## src/rtl/tis_pkg.sv

```systemverilog
// Shared word type, value range and saturation helper for the node grid,
// plus the state encoding of the io_port write-acknowledge one-shot.
package tis_pkg;

    typedef logic signed [10:0] tis_word_t;

    localparam tis_word_t TIS_MAX = 11'sd999;
    localparam tis_word_t TIS_MIN = -11'sd999;

    typedef enum logic {
        WR_IDLE = 1'b0,
        WR_ACK  = 1'b1
    } wr_state_t;

    // Clamp a raw 11-bit host value into the legal node range.
    function automatic tis_word_t tis_sat(input logic signed [10:0] value);
        tis_word_t result;
        result = value;
        if (value > TIS_MAX) begin
            result = TIS_MAX;
        end else if (value < TIS_MIN) begin
            result = TIS_MIN;
        end
        return result;
    endfunction

endpackage

```

## src/rtl/io_fifo.sv

```systemverilog
// Synchronous FIFO of tis words; head reads the register file at the read
// pointer so a pushed word is visible right after its push edge.
module io_fifo
    import tis_pkg::*;
#(
    parameter int DEPTH = 8
) (
    input  logic                     clk,
    input  logic                     rst,
    input  logic                     push,
    input  logic                     pop,
    input  logic signed [10:0]       wdata,
    output logic                     full,
    output logic                     empty,
    output logic [$clog2(DEPTH):0]   count,
    output logic signed [10:0]       head
);

    localparam int AW = $clog2(DEPTH);
    localparam logic [AW:0] FULL_CNT = (AW + 1)'(DEPTH);

    logic [AW-1:0] wr_ptr_reg;
    logic [AW-1:0] wr_ptr_next;
    logic [AW-1:0] rd_ptr_reg;
    logic [AW-1:0] rd_ptr_next;
    logic [AW:0]   count_reg;
    logic [AW:0]   count_next;
    tis_word_t     mem_reg [DEPTH];
    logic          do_push;
    logic          do_pop;

    assign full    = (count_reg == FULL_CNT);
    assign empty   = (count_reg == '0);
    assign count   = count_reg;
    // Guarded here so callers cannot overflow or underflow the pointers.
    assign do_push = push && !full;
    assign do_pop  = pop && !empty;
    assign head    = empty ? '0 : mem_reg[rd_ptr_reg];

    always_comb begin
        wr_ptr_next = wr_ptr_reg;
        rd_ptr_next = rd_ptr_reg;
        count_next  = count_reg;
        if (do_push) begin
            wr_ptr_next = wr_ptr_reg + 1'b1;
        end
        if (do_pop) begin
            rd_ptr_next = rd_ptr_reg + 1'b1;
        end
        case ({do_push, do_pop})
            2'b10:   count_next = count_reg + 1'b1;
            2'b01:   count_next = count_reg - 1'b1;
            default: count_next = count_reg;
        endcase
    end

    always_ff @(posedge clk) begin
        if (rst) begin
            wr_ptr_reg <= '0;
            rd_ptr_reg <= '0;
            count_reg  <= '0;
        end else begin
            wr_ptr_reg <= wr_ptr_next;
            rd_ptr_reg <= rd_ptr_next;
            count_reg  <= count_next;
        end
    end

    always_ff @(posedge clk) begin
        if (do_push) begin
            mem_reg[wr_ptr_reg] <= wdata;
        end
    end

endmodule

```

## src/rtl/io_port.sv

```systemverilog
// Grid-edge I/O endpoint: host->node IN FIFO with input saturation and a
// node->host OUT FIFO with a one-cycle write ack. IO_PORT_STATS_EN adds counters.
module io_port
    import tis_pkg::*;
#(
    parameter int IN_DEPTH  = 8,
    parameter int OUT_DEPTH = 8
) (
    input  logic               clk,
    input  logic               rst,
`ifdef IO_PORT_STATS_EN
    input  logic               st_clr,
    output logic [15:0]        st_in_cnt,
    output logic [15:0]        st_out_cnt,
`endif
    input  logic               h_in_valid,
    input  logic signed [10:0] h_in_data,
    output logic               h_in_ready,
    output logic               h_out_valid,
    output logic signed [10:0] h_out_data,
    input  logic               h_out_ready,
    output logic               n_rready,
    output logic signed [10:0] n_data,
    input  logic               n_read,
    input  logic signed [10:0] n_out,
    input  logic               n_write,
    output logic               n_wready
);

    logic                          in_full;
    logic                          in_empty;
    logic                          in_push;
    logic                          in_pop;
    logic [$clog2(IN_DEPTH):0]     in_count_unused;
    tis_word_t                     in_head;
    tis_word_t                     in_wdata;

    logic                          out_full;
    logic                          out_empty;
    logic                          out_push;
    logic                          out_pop;
    logic [$clog2(OUT_DEPTH):0]    out_count_unused;
    tis_word_t                     out_head;

    wr_state_t                     wr_state_reg;
    wr_state_t                     wr_state_next;

    // Host -> node
    assign in_wdata   = tis_sat(h_in_data);
    assign in_push    = h_in_valid && !in_full;
    assign in_pop     = n_read && !in_empty;
    assign h_in_ready = !in_full;
    assign n_rready   = !in_empty;
    assign n_data     = in_head;

    io_fifo #(
        .DEPTH (IN_DEPTH)
    ) u_in_fifo (
        .clk   (clk),
        .rst   (rst),
        .push  (in_push),
        .pop   (in_pop),
        .wdata (in_wdata),
        .full  (in_full),
        .empty (in_empty),
        .count (in_count_unused),
        .head  (in_head)
    );

    // Node -> host. The ack state blocks a second capture while the node
    // is still holding n_write during the ack cycle.
    always_comb begin
        wr_state_next = WR_IDLE;
        out_push      = 1'b0;
        case (wr_state_reg)
            WR_IDLE: begin
                if (n_write && !out_full) begin
                    out_push      = 1'b1;
                    wr_state_next = WR_ACK;
                end
            end
            WR_ACK: begin
                wr_state_next = WR_IDLE;
            end
            default: begin
                wr_state_next = WR_IDLE;
            end
        endcase
    end

    always_ff @(posedge clk) begin
        if (rst) begin
            wr_state_reg <= WR_IDLE;
        end else begin
            wr_state_reg <= wr_state_next;
        end
    end

    assign n_wready    = (wr_state_reg == WR_ACK);
    assign out_pop     = h_out_ready && !out_empty;
    assign h_out_valid = !out_empty;
    assign h_out_data  = out_head;

    io_fifo #(
        .DEPTH (OUT_DEPTH)
    ) u_out_fifo (
        .clk   (clk),
        .rst   (rst),
        .push  (out_push),
        .pop   (out_pop),
        .wdata (n_out),
        .full  (out_full),
        .empty (out_empty),
        .count (out_count_unused),
        .head  (out_head)
    );

`ifdef IO_PORT_STATS_EN
    logic [1:0]       st_inc;
    logic [1:0][15:0] st_cnt;

    // Index 0 counts completed node reads, index 1 completed node writes.
    assign st_inc = {out_push, in_pop};

    for (genvar gi = 0; gi < 2; gi++) begin : g_stat
        logic [15:0] cnt_reg;
        logic [15:0] cnt_next;

        always_comb begin
            cnt_next = cnt_reg;
            if (st_clr) begin
                cnt_next = '0;
            end else if (st_inc[gi] && (cnt_reg != 16'hFFFF)) begin
                cnt_next = cnt_reg + 16'd1;
            end
        end

        always_ff @(posedge clk) begin
            if (rst) begin
                cnt_reg <= '0;
            end else begin
                cnt_reg <= cnt_next;
            end
        end

        assign st_cnt[gi] = cnt_reg;
    end

    assign st_in_cnt  = st_cnt[0];
    assign st_out_cnt = st_cnt[1];
`endif

endmodule

```

## config.mk

```make
export PLATFORM = asap7
export DESIGN_NAME = io_port
export DESIGN_NICKNAME = d
export VERILOG_FILES = /design/src/rtl/tis_pkg.sv /design/src/rtl/io_fifo.sv /design/src/rtl/io_port.sv
export SDC_FILE = /design/constraint.sdc
export NUM_CORES = 1
export LEC_CHECK = 0
export BUFFER_PORTS_ARGS = -buffer_cell BUFx2_ASAP7_75t_R
export CAP_MARGIN = 15
export CORE_MARGIN = 1
export CORE_UTILIZATION = 30
export CORNER = BC
export CTS_CLUSTER_DIAMETER = 25
export CTS_CLUSTER_SIZE = 16
export DETAILED_ROUTE_END_ITERATION = 8
export PLACE_DENSITY = 0.5
export SETUP_SLACK_MARGIN = 50.0
export SLEW_MARGIN = 20
export SYNTH_ARGS = -nofsm -noshare
export SYNTH_HDL_FRONTEND = slang
export SYNTH_SLANG_ARGS = --single-unit
```

## constraint.sdc

```tcl
# times in ps, capacitances in fF
create_clock -name clk -period 580 [get_ports clk]
set_input_delay 29 -clock clk [delete_from_list [all_inputs] [get_ports clk]]
set_output_delay 29 -clock clk [all_outputs]
set_load 3 [all_outputs]
```

## Word level (Yosys, flattened, before mapping)

Memories as Yosys holds them, arrays and structs flattened. A register that Yosys moved wholly into a read port is not among the register bits.
Cells that the tools add are included.

| cells by class | value |
|---|---|
| reductions and logical operators | 16 |
| bitwise gates (word level) | 1 |
| eq/ne operators | 6 |
| $lt $le $gt $ge | 2 |
| muxes and demuxes | 17 |
| add/sub/neg operators | 8 |

Operators by type and width:

| operator | number |
|---|---|
| 11-bit two-way mux | 4 |
| 4-bit one-hot mux with 2 select lines | 2 |
| 3-bit by 1-bit adder with 3-bit output (second input constant) | 4 |
| 3-bit two-way mux | 4 |
| 11-bit greater-than comparator (second input constant) | 1 |
| 11-bit < comparator (second input constant) | 1 |
| 4-bit by 1-bit adder with 4-bit output (second input constant) | 2 |
| 4-bit equality test (second input constant) | 2 |
| 1-bit logical AND | 8 |
| 4-bit logical NOT | 2 |
| 4-bit by 1-bit subtractor with 4-bit output (second input constant) | 2 |
| 1-bit two-way mux | 6 |
| 2-bit by 1-bit equality test with 1-bit output (second input constant) | 2 |
| 2-bit equality test (second input constant) | 2 |
| 1-bit logical NOT | 4 |
| 2-bit nonzero test | 2 |
| 1-bit one-hot mux with 2 select lines | 1 |
| 1-bit NOT | 1 |

| word-level totals | value |
|---|---|
| memories | 2 |
| RAM bits | 176 |
| output and inout port bits | 26 |
| bits in registers | 21 |
| input port bits | 28 |
| word-level logic and storage cells | 59 |

Memory list:

| name | words | bits a word | rd ports | clocked after memory_dff | write ports | RTL line | RTL |
|---|---|---|---|---|---|---|---|
| u_in_fifo.mem_reg | 8 | 11 | 1 | 1 | 1 | io_fifo.sv:28 | `tis_word_t mem_reg [DEPTH];` |
| u_out_fifo.mem_reg | 8 | 11 | 1 | 1 | 1 | io_fifo.sv:28 |  |

## Longest topological paths before layout

Gate-level depths: netlist of the first run.

| logic depth | value |
|---|---|
| depth in word-level cells | 8 |
| depth in mapped cells | 7 |
| depth with buffers taken out | 7 |

## Cells and area by module

From an unflattened synthesis of the first run, not the netlist that was laid out.

| unflattened totals | value |
|---|---|
| cells, all modules | 1,217 |
| area total of the unflattened synthesis | 151.224 sq um |

Modules (own cells, without submodules):

| module | area an instance (sq um) | cells each | instances | sequential area each (sq um) |
|---|---|---|---|---|
| io_fifo (u_in_fifo) | 73.994 | 594 | 1 | 29.452 |
| io_fifo (u_out_fifo) | 73.979 | 594 | 1 | 29.452 |
| io_port | 3.251 | 29 | 1 | 0.292 |

## Worst setup path before layout of the first run

OpenSTA, ideal clock, no wires.

| timing | value |
|---|---|
| path type | flip-flop to flip-flop |
| start point | register u_out_fifo.count_reg[2] (netlist: u_out_fifo.count[2]) |
| end point | register u_out_fifo.count_reg[2] (netlist: u_out_fifo.count[2]) |
| stages on the path, launching flop included | 8 |
| arrival | 187.0 ps |
| setup slack | 377.6 ps |
| required time | 564.6 ps |
| period minus slack after synthesis | 202.4 ps |
| buffers on the path | 0 |
| library setup time | 15.4 ps |
| cells stage by stage | DFFHQNx1 > NAND3x2 > OAI21x1 > AND3x1 > FAx1 > AOI211x1 > OR3x1 > AOI21x1 |

| on the way | value |
|---|---|
| word-level cells in the longest chain between the ends | 8 |
| elaborated cells on any way between the ends | 16 |
| classes of those cells | add/sub (2); eq/ne (3); mux (3); reduce/logical (8) |

Ends and longest elaborated chain:

| what | RTL line | RTL |
|---|---|---|
| start, declared | io_fifo.sv:26 | `logic [AW:0] count_reg;` |
| start signal, assigned | io_fifo.sv:65 | `count_reg <= count_next;` |
| 4-bit equality test | io_fifo.sv:32 | `assign full = (count_reg == FULL_CNT);` |
| 1-bit logical NOT | io_fifo.sv:36, io_port.sv:77 |  |
| 1-bit logical AND | io_port.sv:77 | `if (n_write && !out_full) begin` |
| 1-bit two-way mux | io_port.sv:77 |  |
| 1-bit two-way mux | io_port.sv:75 | `case (wr_state_reg)` |
| 1-bit logical AND | io_fifo.sv:36 | `assign do_push = push && !full;` |
| 2-bit by 1-bit equality test with 1-bit output or 2-bit equality test (tied branches) | io_fifo.sv:50 | `case ({do_push, do_pop})` |
| 4-bit one-hot mux with 2 select lines or 2-bit nonzero test (tied branches) | - |  |

Several ways; a longest one is shown, not always the timed one.
A chain may end at the register's enable or synchronous reset.

==> results.cfg, run 1 <==
[clocking]
cts_inserted_buffers = 16
cts_tree = done
cts.sinks = 203
clock_path_buffers = 3
clk_latency_ps = 64
ctsRootBufferMaster = BUFx8
htree_levels = 1
cts_setup_buffers = 0
clkTransAtPathRegs_ps = 12

[global_routing]
grt_pass1_vias = 8283
globalRoute.totalOverflow = 0
grt_max_degree = 53
grtUsageTotal_pct = 6.23
grt_pass1_wl_um = 4470

[status]
run_status = finished, final reports clean

[critical_path]
crit_slowest_cell = INVx1
critPathCaptureType = output pin
crit_path_frequent_cell = OA211x2
crit_family = buffers and inverters
required_ps = 551
arrival_ps = 322
worst-path-max-fanout = 50
worstPathBufferInverterCount = 3
slowest_delay_ps = 52
startpoint_type = register
worstSetupPathType = register to output pin
path_cells = BUFx3 -> INVx1 -> OA211x2 -> OR3x1 -> OA211x2 -> BUFx2

[synth]
ys_async_sr_fraction_pct = 0
synthesis.nets = 1125
synth.cell_area_um2 = 139
synth_top_area_cell = DFFHQNx1
syn_inst = 1096
synth.area.top_cells = DFFHQNx1 43%, NAND2x1 8.6%, AO21x1 7.9%
yosysWarnings = 1
yosysTopAreaCellShare_pct = 42.6
yosysUniqueCellTypes = 35
synth_seq_cells = 203
syn-mean-instance-area_um2 = 0.127
ys.flop_type = DFFHQNx1
seq_area_frac_synth_pct = 42.6

[place]
gp_congestion = 0.523
port_buffers = 53
dp_cells = 1233
hpwl_um = 1790

[min_path]
hold_path_class = input port to register

[sta]
worstMarginPinSlew_ps = 172
fin_crit_ps = 351
setup_viol = 0
finalMaxSlewViolations = 0
finClkSkew_ps = 4.70
maxSlewHeadroom_pct = 46.4
hold_violations = 0
rsz0062_at_grt = no
setup-tns-final_ps = 0
timing.final.crit_share_pct = 60.6
fmax_ghz = 2.85
hold_ws_ps = 1.73

[layout]
n_fill_cell = 2098
final_cell_mix = 201 x DFFHQNx1, 136 x NAND2x1, 126 x AO21x1
antenna_cells = 0
nNetsFinal = 1161
drive_above_1_share_pct = 27.6
area_growth_pct = 7.76
stdcell_count = 1292
final_common_cell = DFFHQNx1

[die]
core_area_um2 = 458
ios = 54
initial_core_util_pct = 30.3
num_rows = 79
die_y_um = 23.5
die-area_um2 = 553
die_w_um = 23.5

[detailed_routing]
wl_m3_um = 1350
drt-total-wl_um = 2910
wl_m4_um = 142
vias = 9091
drt_first_pass_iters = 3
viasPerCell = 7.04
drcViolationCount = 0
drt_iter0_markers = 136
routedWlPerCell_um = 2.25
wl_m2_um = 1350
detail-route-antenna-nets = 0

[pwr]
power_density_nw_per_um2 = 12700
vdd_drop_max_v = 0.00460
cellLeakagePower_nw = 94.1

[job]
drv_cap = 0
-- logic make-up after synthesis --
group	Yosys count	synth area share (%)
buf+inv	194	8.31
fa+ha+maj	1	0.147
compound gates	302	22.6
xor+xnor	12	1.39
flops	203	42.6
simple gates	384	24.9
-- tightest hold or removal path, delay by kind of cell --
kind,cells,cell delay [ps]
buf+inv,2,29
compound gates,1,18
-- cell type report --
class	instances	area, um2	share of cell area [%]
inverter	117	5.12	3.42
tap	158	4.61	3.08
timing repair buffer	95	6.97	4.66
sequential	203	59.2	39.6
multi-input combinational	699	68.2	45.5
clock buffer	20	5.60	3.74
-- metrics by stage --
step / instance area, um2 / power, mW / utilization, % / worst slack, ps
floorplan: 139 / 1.36 / - / 378
global placement: 141 / 1.44 / 30.8 / 292
detailed placement: 141 / 1.44 / 30.8 / 291
CTS: 150 / 1.91 / 32.7 / 221
global route: 150 / 1.96 / 32.7 / 212
finish: 150 / 1.90 / 32.7 / 229
-- metal layers --
metal / up-vias / track usage, % / part of all wire, %
M3: 290 / 12.1 / 46
M6: 0 / 0 / 0
M7: - / 0 / 0
M4: 56 / 1.15 / 4.9
M1: 3709 / - / -
M5: 0 / 1.19 / 2.2
M2: 5036 / 16.0 / 46
-- report_power, final --
part	total (mW)	switching (mW)	leakage, nW	internal (mW)
Combinational	0.578	0.256	59.2	0.321
Clock	0.467	0.197	5.57	0.270
Sequential	0.851	0.116	29.3	0.735
-- synth_stat cells, types with 4 or more instances --
master / n
AND2x2: 22
AND3x1: 34
AND4x1: 7
AO21x1: 126
AOI22x1: 16
BUFx2: 53
BUFx3: 16
BUFx6f: 8
DFFHQNx1: 203
INVx1: 117
NAND2x1: 136
NOR2x1: 116
OA211x2: 92
OA21x2: 55
OAI21x1: 4
OAI22x1: 4
OR2x2: 5
OR3x1: 42
OR4x1: 11
XNOR2x2: 9
-- worst paths after layout --
| path | cells after the start | endpoint | slack (ps) | startpoint |
|---|---|---|---|---|
| worst max-delay path | 6 | n_data[6] | 229 | register |
| worst min register to register | 1 | u_in_fifo.mem_reg[3][1]$_DFFE_PP_ | 36 | u_in_fifo.mem_reg[3][1]$_DFFE_PP_ |
| worst min-delay path | 3 | u_in_fifo.mem_reg[1][10]$_DFFE_PP_ | 2 | h_in_data[10] |
| worst max register to register | 5 | u_in_fifo.mem_reg[0][1]$_DFFE_PP_ | 318 | u_in_fifo.count[0]$_SDFFE_PP0P_ |
-- repair_timing --
action | in CTS | in global routing
resized for setup | 0 | 0
hold buffers | 39 | 0
hold endpoints to repair | 146 | 0
(Power assumes the default switching activity.)
==> run 2: changes to the inputs <==
==> constraint.sdc (replaced) <==
# times in ps, capacitances in fF
create_clock -name clk -period 370 [get_ports clk]
set_input_delay 18.5 -clock clk [delete_from_list [all_inputs] [get_ports clk]]
set_output_delay 18.5 -clock clk [all_outputs]
set_load 3 [all_outputs]
==> run 2 against run 1 <==
Net effect:
- sequential power up 55%
- design area is 1.5% higher
- first-iteration DRC count grew 16%
- largest power group unchanged
- critical endpoint is now h_out_data[9]
- die area is the same
==> results.cfg, run 2 (synthesis results as in run 1) <==
[detailed_routing]
drcViolationCount = 0
detail-route-antenna-nets = 0
viasPerCell = 7.07
vias = 9323
drt_first_pass_iters = 4
drt-total-wl_um = 2930
routedWlPerCell_um = 2.23
drt_iter0_markers = 158

[global_routing]
grt_max_degree = 51
grt_pass1_vias = 8240
grt_pass1_wl_um = 4500
globalRoute.totalOverflow = 0
grtUsageTotal_pct = 6.28

[die]
num_rows = 79
ios = 54
die_w_um = 23.5
initial_core_util_pct = 30.3
die-area_um2 = 553
core_area_um2 = 458
die_y_um = 23.5

[critical_path]
crit_slowest_cell = DFFHQNx2
worstSetupPathDepth = 6
worst_r2r_path_depth = 5
worst-path-max-fanout = 30
worstSetupPathType = register to output pin
startpoint_type = register
path_cells = BUFx6f -> NAND2x1 -> OA211x2 -> OR3x1 -> AND3x1 -> BUFx2
required_ps = 352
arrival_ps = 283
crit_family = flip-flops
worstPathBufferInverterCount = 2
slowest_delay_ps = 81
critPathCaptureType = output pin

[pwr]
vdd_drop_max_v = 0.00679
cellLeakagePower_nw = 96.4
p_total_mw = 2.99
power_density_nw_per_um2 = 19700

[layout]
final_common_cell = DFFHQNx1
antenna_cells = 0
n_fill_cell = 2143
area_growth_pct = 9.39
multi_input_area_um2 = 68.2
nNetsFinal = 1187
regArea_um2 = 59.2
final_cell_mix = 201 x DFFHQNx1, 136 x NAND2x1, 126 x AO21x1
drive_above_1_share_pct = 29.3

[clocking]
cts_inserted_buffers = 16
clkTransAtPathRegs_ps = 13
ctsRootBufferMaster = BUFx8
htree_levels = 1
cts_tree = done
clk_latency_ps = 64
cts.sinks = 203
clock_path_buffers = 3

[sta]
fmax_ghz = 3.32
setup-tns-final_ps = 0
finClkSkew_ps = 5.86
timing.final.crit_share_pct = 81.4
rsz0062_at_grt = no
setup_viol = 0
worstMarginPinSlew_ps = 163
fin_crit_ps = 301
maxSlewHeadroom_pct = 49.0
hold_violations = 0
finalMaxSlewViolations = 0

[place]
gp_congestion = 0.519
port_buffers = 53
hpwl_um = 1810

[job]
drv_cap = 0

[min_path]
hold_path_class = input port to register
min_path_cells = 4

[status]
run_status = finished, final reports clean
-- run 2: cell type report --
class	count	area share, %
Multi-Input combinational cell	699	44.9
Sequential cell	203	39.0
Timing Repair Buffer	121	6.07
Clock buffer	20	3.68
Inverter	117	3.38
Tap cell	158	3.03
-- run 2: stage by stage --
| stage | hold WS, ps | instance area (um2) | setup slack, ps | util, % | instances |
|---|---|---|---|---|---|
| after floorplan | 13.2 | 139 | 168 | - | 1096 |
| after global placement | 35.0 | 142 | 123 | 30.9 | 1235 |
| after detailed placement | 34.8 | 142 | 122 | 30.9 | 1235 |
| after CTS | 0.00482 | 152 | 55.4 | 33.1 | 1315 |
| after global routing | 1.48 | 152 | 57.8 | 33.1 | 1318 |
| final | 2.49 | 152 | 68.7 | 33.1 | 1318 |
-- run 2: what timing repair did --
item,4_1_cts,5_1_grt
setup buffers,0,3
hold endpoints to repair,165,0
hold buffers,60,0
endpoints found under the setup margin,0,9
resized for setup,0,1
-- run 2: worst min-delay path, delay by kind of cell --
family	cells	cell delay, ps
AO/OA/AOI/OAI	1	19
buffers and inverters	3	41
-- run 2: worst paths after layout --
check                                                       start                            endpoint  slack, ps
worst max register to register    u_in_fifo.count[0]$_SDFFE_PP0P_   u_in_fifo.mem_reg[4][1]$_DFFE_PP_        115
worst max-delay path                                     register                       h_out_data[9]         69
worst min-delay path                                     n_out[0]  u_out_fifo.mem_reg[7][0]$_DFFE_PP_          2
worst min register to register  u_in_fifo.mem_reg[5][1]$_DFFE_PP_   u_in_fifo.mem_reg[5][1]$_DFFE_PP_         35
-- run 2: metal layers --
| layer | GRT usage, % | up-vias | wire length, um |
|---|---|---|---|
| M1 | - | 3761 | - |
| M2 | 16.7 | 5189 | 1420 |
| M3 | 11.6 | 322 | 1300 |
| M4 | 1.22 | 51 | 152 |
| M5 | 1.20 | 0 | 62 |
| M6 | 0 | 0 | 0 |
| M7 | 0 | - | 0 |
-- run 2: where the power goes --
part | internal, mW | leakage, nW | switching, mW
clock network | 0.423 | 5.57 | 0.309
logic | 0.514 | 61.5 | 0.433
registers | 1.15 | 29.3 | 0.164
